File: src/rtl/pipe_stage_chain_if.sv
// Bundle of the data/control signals around one pipe_stage_chain instance.
//   master : producer / hazard unit side (drives in_*, stall, flush_mask)
//   slave  : the chain itself (drives out_*, occupancy, busy)
// WIDTH and DEPTH must match the chain instance that uses this bundle.
interface pipe_stage_chain_if #(
  parameter int WIDTH = 32,
  parameter int DEPTH = 1
);
  localparam int OCC_W = ($clog2(DEPTH + 1) < 1) ? 1 : $clog2(DEPTH + 1);

  logic             in_valid;
  logic [WIDTH-1:0] in_data;
  logic             stall;
  logic [DEPTH-1:0] flush_mask;
  logic             out_valid;
  logic [WIDTH-1:0] out_data;
  logic [OCC_W-1:0] occupancy;
  logic             busy;

  modport master (
    output in_valid, in_data, stall, flush_mask,
    input  out_valid, out_data, occupancy, busy
  );

  modport slave (
    input  in_valid, in_data, stall, flush_mask,
    output out_valid, out_data, occupancy, busy
  );
endinterface

File: src/rtl/pipe_stage_chain.sv
// Chain of DEPTH pipeline registers, WIDTH data bits plus a valid bit each.
// Global stall holds every stage; flush_mask squashes individual stages
// (stage 0 youngest, stage DEPTH-1 oldest). Per-stage priority is
// rst > flush > stall > advance.
// Ports:
//   clk  rising-edge clock
//   rst  asynchronous active-high reset
//   bus  slave side of pipe_stage_chain_if:
//        in_valid/in_data in, stall, flush_mask in,
//        out_valid/out_data from the oldest stage, occupancy (popcount of
//        valids), busy (any stage valid). All outputs come from registers.
module pipe_stage_chain #(
  parameter int               WIDTH               = 32,
  parameter int               DEPTH               = 1,
  parameter logic [WIDTH-1:0] RESET_VAL           = '0,
  parameter bit               CLEAR_DATA_ON_FLUSH = 1'b1
) (
  input  logic               clk,
  input  logic               rst,
  pipe_stage_chain_if.slave  bus
);
  localparam int OCC_W = ($clog2(DEPTH + 1) < 1) ? 1 : $clog2(DEPTH + 1);

  logic [DEPTH-1:0] stage_valid;
  logic [WIDTH-1:0] stage_data [DEPTH];

  for (genvar i = 0; i < DEPTH; i++) begin : g_stage
    logic             v_q, v_d, src_v;
    logic [WIDTH-1:0] d_q, d_d, src_d;

    if (i == 0) begin : g_head
      assign src_v = bus.in_valid;
      assign src_d = bus.in_data;
    end else begin : g_link
      assign src_v = stage_valid[i-1];
      assign src_d = stage_data[i-1];
    end

    // Flush overrides stall; with CLEAR_DATA_ON_FLUSH=0 the data path
    // behaves as if no flush happened and only the valid bit drops.
    always_comb begin
      v_d = bus.stall ? v_q : src_v;
      d_d = bus.stall ? d_q : src_d;
      if (bus.flush_mask[i]) begin
        v_d = 1'b0;
        if (CLEAR_DATA_ON_FLUSH) d_d = RESET_VAL;
      end
    end

    always_ff @(posedge clk or posedge rst) begin
      if (rst) begin
        v_q <= 1'b0;
        d_q <= RESET_VAL;
      end else begin
        v_q <= v_d;
        d_q <= d_d;
      end
    end

    assign stage_valid[i] = v_q;
    assign stage_data[i]  = d_q;
  end

  assign bus.out_valid = stage_valid[DEPTH-1];
  assign bus.out_data  = stage_data[DEPTH-1];
  assign bus.occupancy = OCC_W'($countones(stage_valid));
  assign bus.busy      = |stage_valid;
endmodule

File: src/flat_wrapper.sv
// flat-port wrapper written by rule: the top's interface ports become plain ports
module pipe_stage_chain_flat 
#(
  parameter int               WIDTH               = 32,
  parameter int               DEPTH               = 1,
  parameter logic [WIDTH-1:0] RESET_VAL           = '0,
  parameter bit               CLEAR_DATA_ON_FLUSH = 1'b1
)
  (clk, rst, bus_in_valid, bus_in_data, bus_stall, bus_flush_mask, bus_out_valid, bus_out_data, bus_occupancy, bus_busy);
  pipe_stage_chain_if #(.WIDTH(WIDTH), .DEPTH(DEPTH)) bus_i ();
  input  logic clk;
  input  logic rst;
  input wire logic [$bits(bus_i.in_valid)-1:0] bus_in_valid;
  input wire logic [$bits(bus_i.in_data)-1:0] bus_in_data;
  input wire logic [$bits(bus_i.stall)-1:0] bus_stall;
  input wire logic [$bits(bus_i.flush_mask)-1:0] bus_flush_mask;
  output wire logic [$bits(bus_i.out_valid)-1:0] bus_out_valid;
  output wire logic [$bits(bus_i.out_data)-1:0] bus_out_data;
  output wire logic [$bits(bus_i.occupancy)-1:0] bus_occupancy;
  output wire logic [$bits(bus_i.busy)-1:0] bus_busy;
  assign bus_i.in_valid = bus_in_valid;
  assign bus_i.in_data = bus_in_data;
  assign bus_i.stall = bus_stall;
  assign bus_i.flush_mask = bus_flush_mask;
  assign bus_out_valid = bus_i.out_valid;
  assign bus_out_data = bus_i.out_data;
  assign bus_occupancy = bus_i.occupancy;
  assign bus_busy = bus_i.busy;
  pipe_stage_chain #(.WIDTH(WIDTH), .DEPTH(DEPTH), .RESET_VAL(RESET_VAL), .CLEAR_DATA_ON_FLUSH(CLEAR_DATA_ON_FLUSH)) u_core (.clk(clk), .rst(rst), .bus(bus_i));
endmodule
File: config.mk
export PLATFORM = asap7
export DESIGN_NAME = pipe_stage_chain_flat
export DESIGN_NICKNAME = d
export VERILOG_FILES = /design/src/rtl/pipe_stage_chain_if.sv /design/src/rtl/pipe_stage_chain.sv /design/src/flat_wrapper.sv
export SDC_FILE = /design/constraint.sdc
export NUM_CORES = 1
export LEC_CHECK = 0
export ABC_CLOCK_PERIOD_IN_PS = 140
export BUFFER_PORTS_ARGS = -buffer_cell BUFx2_ASAP7_75t_R
export CORE_MARGIN = 1
export CORE_UTILIZATION = 45
export CORNER = TC
export CTS_BUF_LIST = BUFx4_ASAP7_75t_R BUFx8_ASAP7_75t_R
export CTS_CLUSTER_SIZE = 20
export DETAILED_ROUTE_END_ITERATION = 8
export MAX_ROUTING_LAYER = M5
export PLACE_DENSITY_LB_ADDON = 0.25
export SYNTH_ARGS = -nofsm -noshare
export SYNTH_HDL_FRONTEND = slang
export SYNTH_SLANG_ARGS = --single-unit
File: constraint.sdc
# times in ps, capacitances in fF
create_clock -name clk -period 140 [get_ports clk]
set_input_delay 7 -clock clk [delete_from_list [all_inputs] [get_ports clk]]
set_output_delay 7 -clock clk [all_outputs]
set_load 2 [all_outputs]
==> impl_metrics.py, run 1 <==
metrics = {
    "run_status": {
        "status": "finished, violations left",
        "violations": "setup timing",
    },
    "setup_path": {
        "timing.rr.start": "u_core.bus.out_data[26]",
        "critPathCapture": "bus_out_valid",
        "r2r-end": "u_core.bus.out_data[26]",
        "start_kind": "flop",
        "arrival_ps": 153,
        "cp_cell_sequence": "INVx2 -> BUFx3",
        "cp_max_fo": 4,
        "crit_type": "reg2out",
        "crit_buf_inv": 2,
        "path_delay_family": "flip-flops",
        "reg2reg_depth": 4,
        "endpoint_kind": "output port",
        "startpoint": "u_core.bus.busy",
        "cpPeakStageDelay_ps": 62,
        "r2r_setup_slack_ps": -6,
        "crit_slowest_cell": "DFFASRHQNx1",
        "required_ps": 133,
        "crit_cells": 2,
    },
    "synthesis": {
        "synth_xor_area_share_pct": 0,
        "ys_types": 11,
        "synth_cells": 179,
        "synthTopCellsByArea": "DFFASRHQNx1, AND2x2, OA21x2, INVx1, BUFx6f",
        "synth_compound_gate_area_share_pct": 13.9,
        "synthSimpleGateAreaFrac_pct": 23.5,
        "yosysTopAreaCell": "DFFASRHQNx1",
        "ys_seq_area_share_pct": 51.4,
        "synth_comb_area_leader": "simple AND/OR/NAND/NOR gates",
        "synth_area_um2": 24.3,
        "ys_ff_latch": 33,
        "yosysWarningCount": 1,
        "syn_avg_cell_area_um2": 0.136,
        "yosys.area_share.adder_pct": 0,
        "synth_top_area_share_pct": 51.4,
    },
    "placement": {
        "portBuffers": 71,
        "preCtsSetupSlack_ps": 6.15,
        "hpwl_um": 351,
        "gp_congestion": 0.549,
    },
    "floorplan": {
        "core_area_um2": 51.2,
        "num_rows": 26,
        "io_pins": 72,
        "fp.dieH_um": 9.35,
        "initial_core_util_pct": 47.5,
        "die-area_um2": 87.5,
        "fp.dieW_um": 9.35,
    },
    "clock_tree": {
        "cts-root-buf": "BUFx4",
        "cts_tree": "done",
        "clk_latency_ps": 53,
        "clock_sinks": 33,
        "cts_buffers": 5,
        "max-clock-path-buffers": 2,
        "htreeDepth": 2,
        "clk_pin_slew_worst_paths_ps": 20,
    },
    "timing": {
        "maxSlewHeadroom_pct": 79.7,
        "worstMarginPinSlew_ps": 65.1,
        "fin_crit_sh_pct": 114,
        "setup_viol": 44,
        "hold_viol": 0,
        "fin_skew_ps": 0,
        "clock.fmax_ghz": 6.27,
        "rsz0062_at_grt": "true",
        "slew_viol_final": 0,
        "tns_ps": -516,
        "setup_ws_ps": -19.6,
        "fin_crit_ps": 160,
    },
    "grt": {
        "grt_pass1_vias": 1954,
        "grt_max_degree": 34,
        "grt_pass1_wl_um": 846,
        "grt.total_usage_pct": 9.83,
        "overflow": 0,
    },
    "power_and_ir_drop": {
        "p_sw_share_pct": 28.7,
        "power_uw": 545,
        "power_switching_uw": 157,
        "pwr-share-comb_pct": 28.5,
        "p_seq_share_pct": 37.1,
        "p_int_uw": 389,
        "leakagePower_uw": 0.0306,
        "clkPwrFrac_pct": 34.4,
        "p_per_area_nw_per_um2": 14900,
        "vdd_drop_max_v": 0.00354,
    },
    "layout": {
        "nets": 363,
        "drive_gt1_share_pct": 69.4,
        "antenna_cells": 0,
        "areaGrowthSynthToFinish_pct": 50.3,
        "final_core_util_pct": 71.5,
    },
    "route": {
        "vias": 1936,
        "wire_per_inst_um": 1.33,
        "ant_nets": 0,
        "dr.pass1.iters": 2,
        "vias_per_cell": 5.11,
        "drt-total-wl_um": 503,
        "drc": 0,
        "drt_iter0_drc": 11,
    },
    "flow_run": {
        "cap_violations": 0,
    },
    "min_path": {
        "min_path_type": "in2reg",
    },
}
==> cells in the final DEF (no fill, tap or decap) <==
cell type / Yosys / layout
BUFx2: 5 / 70
AND2x2: 64 / 64
BUFx3: 3 / 46
INVx1: 35 / 34
DFFASRHQNx1: 33 / 33
TIEHIx1: 1 / 33
OA21x2: 32 / 32
BUFx4: 0 / 8
BUFx6f: 3 / 3
INVx4: 1 / 1
INVx2: 0 / 1
OR2x4: 1 / 1
OA211x2: 1 / 1
==> Yosys cell counts <==
master / count
AND2x2: 64
INVx1: 35
DFFASRHQNx1: 33
OA21x2: 32
BUFx2: 5
BUFx3: 3
BUFx6f: 3
INVx4: 1
OA211x2: 1
OR2x4: 1
TIEHIx1: 1
==> flip-flops by register name, indices dropped and copies added (netlist names) <==
name / flops
u_core.bus.busy: 1
u_core.bus.out_data: 32
==> per-stage QoR <==
step | std cells | hold WS [ps] | instance area, um^2
after floorplan | 211 | 25.9 | 25.7
after global placement | 328 | 37.3 | 32.0
after detailed placement | 328 | 37.4 | 32.0
after CTS | 377 | 2.09 | 36.4
after global routing | 379 | 2.73 | 36.6
final | 379 | 2.04 | 36.6
==> cell families after synthesis <==
kind of cell	after synthesis
other	1
buffers and inverters	47
AOI/OAI and AO/OA	33
DFF	33
and+or+nand+nor	65
==> repair_timing <==
| item | in CTS | in global routing |
|---|---|---|
| pin swaps | 7 | 3 |
| setup buffers | 7 | 2 |
| hold endpoints to repair | 65 | 0 |
| resized for setup | 36 | 0 |
| endpoints found under the setup margin | 35 | 42 |
| hold buffers | 34 | 0 |
==> layout make-up <==
| type | count | area (um^2) |
|---|---|---|
| fillers | 267 | 14.6 |
| flip-flops and latches | 33 | 12.5 |
| repair buffers | 119 | 9.56 |
| multi-input cells | 98 | 9.10 |
| inverters | 36 | 1.63 |
| well taps | 52 | 1.52 |
| tie cells | 33 | 1.44 |
| clock buffers | 8 | 0.816 |
==> worst min-delay path: stages <==
cell and delay, ps:
BUFx2 13, INVx1 9, BUFx6f 22, OA21x2 19
==> metal layers <==
layer / GRT usage [%] / up-vias / wire length [um]
M7: - / - / 0
M6: - / 0 / 0
M5: 3.13 / 0 / 28
M4: 3.47 / 39 / 51
M3: 14.8 / 115 / 231
M2: 15.6 / 999 / 193
M1: - / 783 / -
==> power groups by stage <==
| stage | clock, uW | combinational, uW | sequential, uW |
|---|---|---|---|
| after detailed placement | 0 | 128 | 207 |
| after floorplan | 0 | 88.0 | 207 |
| final | 187 | 156 | 202 |
| after global routing | 199 | 163 | 203 |
| after global placement | 0 | 127 | 207 |
| after CTS | 190 | 155 | 203 |
==> how the worst min path moves through the flow <==
stage	slack (ps)	cells past startpoint	from	end
floorplan	26	2	bus_flush_mask	u_core.bus.out_data[23]
global placement	37	3	rst	u_core.bus.out_data[15]
detailed placement	37	3	rst	u_core.bus.out_data[15]
CTS	2	4	bus_flush_mask	u_core.bus.out_data[2]
global route	3	4	bus_flush_mask	u_core.bus.out_data[30]
finish	2	4	bus_flush_mask	u_core.bus.out_data[30]
(Power assumes the default switching activity.)
==> run 2, diff against run 1 <==
Settings changed: PLACE_DENSITY from default to 0.78, PLACE_DENSITY_LB_ADDON 0.25 to default.
==> impl_metrics.py, run 2 (synthesis gave the netlist of run 1 again) <==
metrics = {
    "timing": {
        "hold_viol": 0,
        "fin_crit_ps": 162,
        "hold_slack_ps": 0.831,
        "rsz0062_at_grt": "true",
        "worstMarginPinSlew_ps": 101,
        "maxSlewHeadroom_pct": 68.6,
        "fin_crit_sh_pct": 116,
        "setup_viol": 43,
        "slew_viol_final": 0,
        "clock.fmax_ghz": 6.15,
        "fin_skew_ps": 0,
        "setup_ws_ps": -22.5,
    },
    "setup_path": {
        "crit_slowest_cell": "DFFASRHQNx1",
        "timing.rr.start": "u_core.bus.out_data[3]",
        "r2r_setup_slack_ps": -6,
        "cp_cell_sequence": "INVx2 -> BUFx3",
        "arrival_ps": 155,
        "cpPeakStageDelay_ps": 63,
        "required_ps": 133,
        "endpoint_kind": "output port",
        "r2r-end": "u_core.bus.out_data[3]",
        "start_kind": "flop",
        "crit_type": "reg2out",
        "reg2reg_depth": 4,
        "cp_max_fo": 4,
    },
    "clock_tree": {
        "clk_pin_slew_worst_paths_ps": 20,
        "cts_tree": "done",
        "cts-root-buf": "BUFx4",
        "htreeDepth": 2,
        "clock_sinks": 33,
        "max-clock-path-buffers": 2,
        "clk_latency_ps": 54,
        "cts_buffers": 5,
    },
    "placement": {
        "portBuffers": 71,
        "gp_congestion": 0.534,
        "hpwl_um": 349,
        "placed_cell_area_um2": 32.0,
    },
    "floorplan": {
        "fp.dieW_um": 9.35,
        "io_pins": 72,
        "num_rows": 26,
        "fp.dieH_um": 9.35,
        "die-area_um2": 87.5,
        "initial_core_util_pct": 47.5,
        "core_area_um2": 51.2,
    },
    "grt": {
        "grt_max_degree": 34,
        "grt_pass1_vias": 1902,
        "grt_pass1_wl_um": 820,
        "overflow": 0,
        "grt.total_usage_pct": 9.57,
    },
    "run_status": {
        "violations": "setup timing",
        "status": "finished, violations left",
    },
    "power_and_ir_drop": {
        "vdd_drop_max_v": 0.00390,
        "leakagePower_uw": 0.0303,
        "p_per_area_nw_per_um2": 14500,
        "power_uw": 526,
    },
    "layout": {
        "drive_gt1_share_pct": 69.3,
        "layout_common_cells": "BUFx2, AND2x2, BUFx3",
        "nets": 362,
        "regArea_um2": 12.5,
        "antenna_cells": 0,
        "final_common_cell": "BUFx2",
        "largest_reg_flops": 32,
        "postLayoutCellArea_um2": 36.4,
        "num-fill-cells": 278,
        "areaGrowthSynthToFinish_pct": 49.4,
        "multi_input_area_um2": 9.10,
    },
    "route": {
        "drc": 0,
        "wl_m3_um": 227,
        "wire_per_inst_um": 1.29,
        "ant_nets": 0,
        "vias_per_cell": 5.06,
        "vias": 1912,
        "m2Wirelength_um": 175,
        "drt-total-wl_um": 486,
        "wl_m4_um": 41,
        "dr.pass1.iters": 2,
        "drt_iter0_drc": 5,
    },
    "flow_run": {
        "cap_violations": 0,
    },
    "min_path": {
        "min_path_type": "in2async",
    },
}
run 2: cell types whose count changed in the layout (fill, tap and decap cells not counted):
cell	delta
BUFx4	-2
INVx2	+2
BUFx6f	-1
BUFx3	+1
BUFx2	-1
run 2: per-layer routing:
layer	track usage [%]	share of wire, %
M2	13.8	36
M3	14.9	47
M4	2.77	8.4
M5	4.55	8.4
M6	-	0
M7	-	0
run 2: report_power, final:
| group | internal [uW] | switching (uW) |
|---|---|---|
| logic | 88.3 | 65.8 |
| registers | 198 | 4.31 |
| clock network | 80.5 | 88.7 |
| total | 367 | 159 |
run 2: repair_timing:
item / in CTS / in global routing
pin swaps: 3 / 4
hold buffers: 33 / 0
setup endpoints to repair: 35 / 38
setup buffers: 4 / 5
endpoints found under the hold margin: 65 / 0
gates resized for setup: 36 / 0
run 2: final cells by class:
type | count | area share (%)
Clock buffer | 6 | 1.68
Clock inverter | 2 | 0.321
Inverter | 36 | 4.49
Multi-Input combinational cell | 98 | 25.0
Sequential cell | 33 | 34.4
Tap cell | 52 | 4.17
Tie cell | 33 | 3.97
Timing Repair Buffer | 118 | 25.9
run 2: metrics by stage:
stage | cells | worst slack (ps) | TNS (ps) | utilization [%]
after floorplan | 211 | 3.84 | 0 | -
after CTS | 373 | -23.8 | -572 | 70.2
after detailed placement | 329 | -1.09 | -5.22 | 62.5
after global placement | 329 | 0.723 | 0 | 62.5
final | 378 | -22.5 | -534 | 71.1
after global routing | 378 | -27.1 | -774 | 71.1
run 2: worst max-delay path by stage:
stage	cells past startpoint	startpoint	slack (ps)	end
finish	2	u_core.bus.busy	-22	bus_occupancy
floorplan	3	u_core.bus.busy	4	u_core.bus.busy
global placement	4	bus_stall	0.7	u_core.bus.out_data[27]
detailed placement	4	bus_stall	-1	u_core.bus.out_data[1]
global route	2	u_core.bus.busy	-27	bus_busy
CTS	2	u_core.bus.busy	-24	bus_out_valid
run 2: critical path: cells and delay by family (launching register included):
kind     cells  cell delay [ps]
buf+inv      2               38
flops        1               63
==> run 3, diff against run 2 <==
Settings changed: RECOVER_POWER from default to 50.
==> impl_metrics.py, run 3 (synthesis gave the netlist of run 1 again) <==
metrics = {
    "run_status": {
        "status": "finished, violations left",
        "violations": "setup timing",
    },
    "clock_tree": {
        "cts-root-buf": "BUFx4",
        "cts_buffers": 5,
        "htreeDepth": 2,
        "cts_tree": "done",
        "max-clock-path-buffers": 2,
        "clk_pin_slew_worst_paths_ps": 20,
        "clk_latency_ps": 54,
        "clock_sinks": 33,
    },
    "route": {
        "vias": 1912,
        "m2Wirelength_um": 175,
        "wire_per_inst_um": 1.29,
        "drt_iter0_drc": 5,
        "ant_nets": 0,
        "dr.pass1.iters": 2,
        "wl_m4_um": 41,
        "wl_m3_um": 227,
        "drt-total-wl_um": 486,
        "vias_per_cell": 5.06,
        "drc": 0,
    },
    "timing": {
        "maxSlewHeadroom_pct": 55.3,
        "setup_ws_ps": -22.5,
        "clock.fmax_ghz": 6.15,
        "fin_skew_ps": 0,
        "setup_viol": 43,
        "rsz0062_at_grt": "true",
        "hold_viol": 0,
        "worstMarginPinSlew_ps": 143,
        "tns_ps": -534,
        "slew_viol_final": 0,
        "fin_crit_sh_pct": 116,
        "fin_crit_ps": 162,
    },
    "floorplan": {
        "die-area_um2": 87.5,
        "fp.dieW_um": 9.35,
        "num_rows": 26,
        "fp.dieH_um": 9.35,
        "initial_core_util_pct": 47.5,
        "io_pins": 72,
        "core_area_um2": 51.2,
    },
    "grt": {
        "grt_pass1_vias": 1902,
        "overflow": 0,
        "grt.total_usage_pct": 9.57,
        "grt_pass1_wl_um": 820,
        "grt_max_degree": 34,
    },
    "setup_path": {
        "cp_max_fo": 4,
        "crit_slowest_cell": "DFFASRHQNx1",
        "cp_cell_sequence": "INVx2 -> BUFx3",
        "start_kind": "flop",
        "arrival_ps": 155,
        "reg2reg_depth": 4,
        "required_ps": 133,
        "endpoint_kind": "output port",
        "cpPeakStageDelay_ps": 63,
        "crit_type": "reg2out",
    },
    "placement": {
        "gp_congestion": 0.534,
        "preCtsSetupSlack_ps": -1.09,
        "portBuffers": 71,
        "placed_cell_area_um2": 32.0,
        "dp.cells": 329,
        "hpwl_um": 349,
    },
    "layout": {
        "final_common_cell": "BUFx2",
        "areaGrowthSynthToFinish_pct": 49.4,
        "num-fill-cells": 279,
        "multi_input_area_um2": 9.10,
        "layout.cells.non_filler": 378,
        "postLayoutCellArea_um2": 36.3,
        "antenna_cells": 0,
        "regArea_um2": 12.5,
        "largest_reg_flops": 32,
        "layout_common_cells": "BUFx2, AND2x2, BUFx3",
        "nets": 362,
        "drive_gt1_share_pct": 69.3,
    },
    "power_and_ir_drop": {
        "vdd_drop_max_v": 0.00390,
        "power_uw": 525,
        "p_per_area_nw_per_um2": 14500,
        "leakagePower_uw": 0.0303,
    },
    "min_path": {
        "min_path_type": "in2reg",
        "whs_path_depth": 3,
    },
    "flow_run": {
        "cap_violations": 0,
    },
}
[run 3: cell types whose count changed in the layout (fill, tap and decap cells not counted)]
cell,previous run,this run
BUFx3,47,46
BUFx2,69,70
[run 3: path summary, 6_finish.rpt]
path                                         from                       to  slack (ps)
hold / removal                          bus_stall  u_core.bus.out_data[24]           7
setup reg to reg           u_core.bus.out_data[3]   u_core.bus.out_data[3]          -6
min in group asynchronous                     rst  u_core.bus.out_data[14]          13
setup / recovery                  u_core.bus.busy            bus_occupancy         -22
max in group asynchronous                     rst  u_core.bus.out_data[26]          91
hold reg to reg            u_core.bus.out_data[6]   u_core.bus.out_data[6]          90
[run 3: metal layers]
metal | vias to the layer above | global-route usage [%] | part of all wire [%]
M1 | 781 | - | -
M2 | 979 | 13.8 | 36
M3 | 107 | 14.9 | 47
M4 | 45 | 2.77 | 8.4
M5 | 0 | 4.55 | 8.4
M6 | 0 | - | 0
M7 | - | - | 0
[run 3: worst max-delay path: cells and delay by family, from the launching register on]
kind | cells | cell delay, ps
flip-flops | 1 | 63
buffers and inverters | 2 | 38
[run 3: stage by stage]
| step | hold WS, ps | util [%] |
|---|---|---|
| after detailed placement | 47.9 | 62.5 |
| after global placement | 47.7 | 62.5 |
| after global routing | 5.96 | 71.0 |
| after CTS | 3.85 | 70.2 |
| after floorplan | 25.9 | - |
| final | 7.45 | 71.0 |
[run 3: layout make-up]
cell class | instances | share of cell area [%]
flip-flops and latches | 33 | 34.4
clock buffers | 6 | 1.68
repair buffers | 118 | 25.9
multi-input cells | 98 | 25.0
well taps | 52 | 4.17
tie cells | 33 | 3.97
clock inverters | 2 | 0.321
inverters | 36 | 4.49
[run 3: where the power goes]
part           internal, uW  switching [uW]  total (uW)
clock                  80.5            88.7         169
sequential              198            4.31         202
combinational          88.1            65.8         154
total                   367             159         525
[run 3: timing repair]
item / 4_1_cts / 5_1_grt
setup buffers: 4 / 5
hold buffers: 33 / 0
endpoints found under the hold margin: 65 / 0
pin swaps: 3 / 4
endpoints found under the setup margin: 35 / 38
resized for setup: 36 / 0
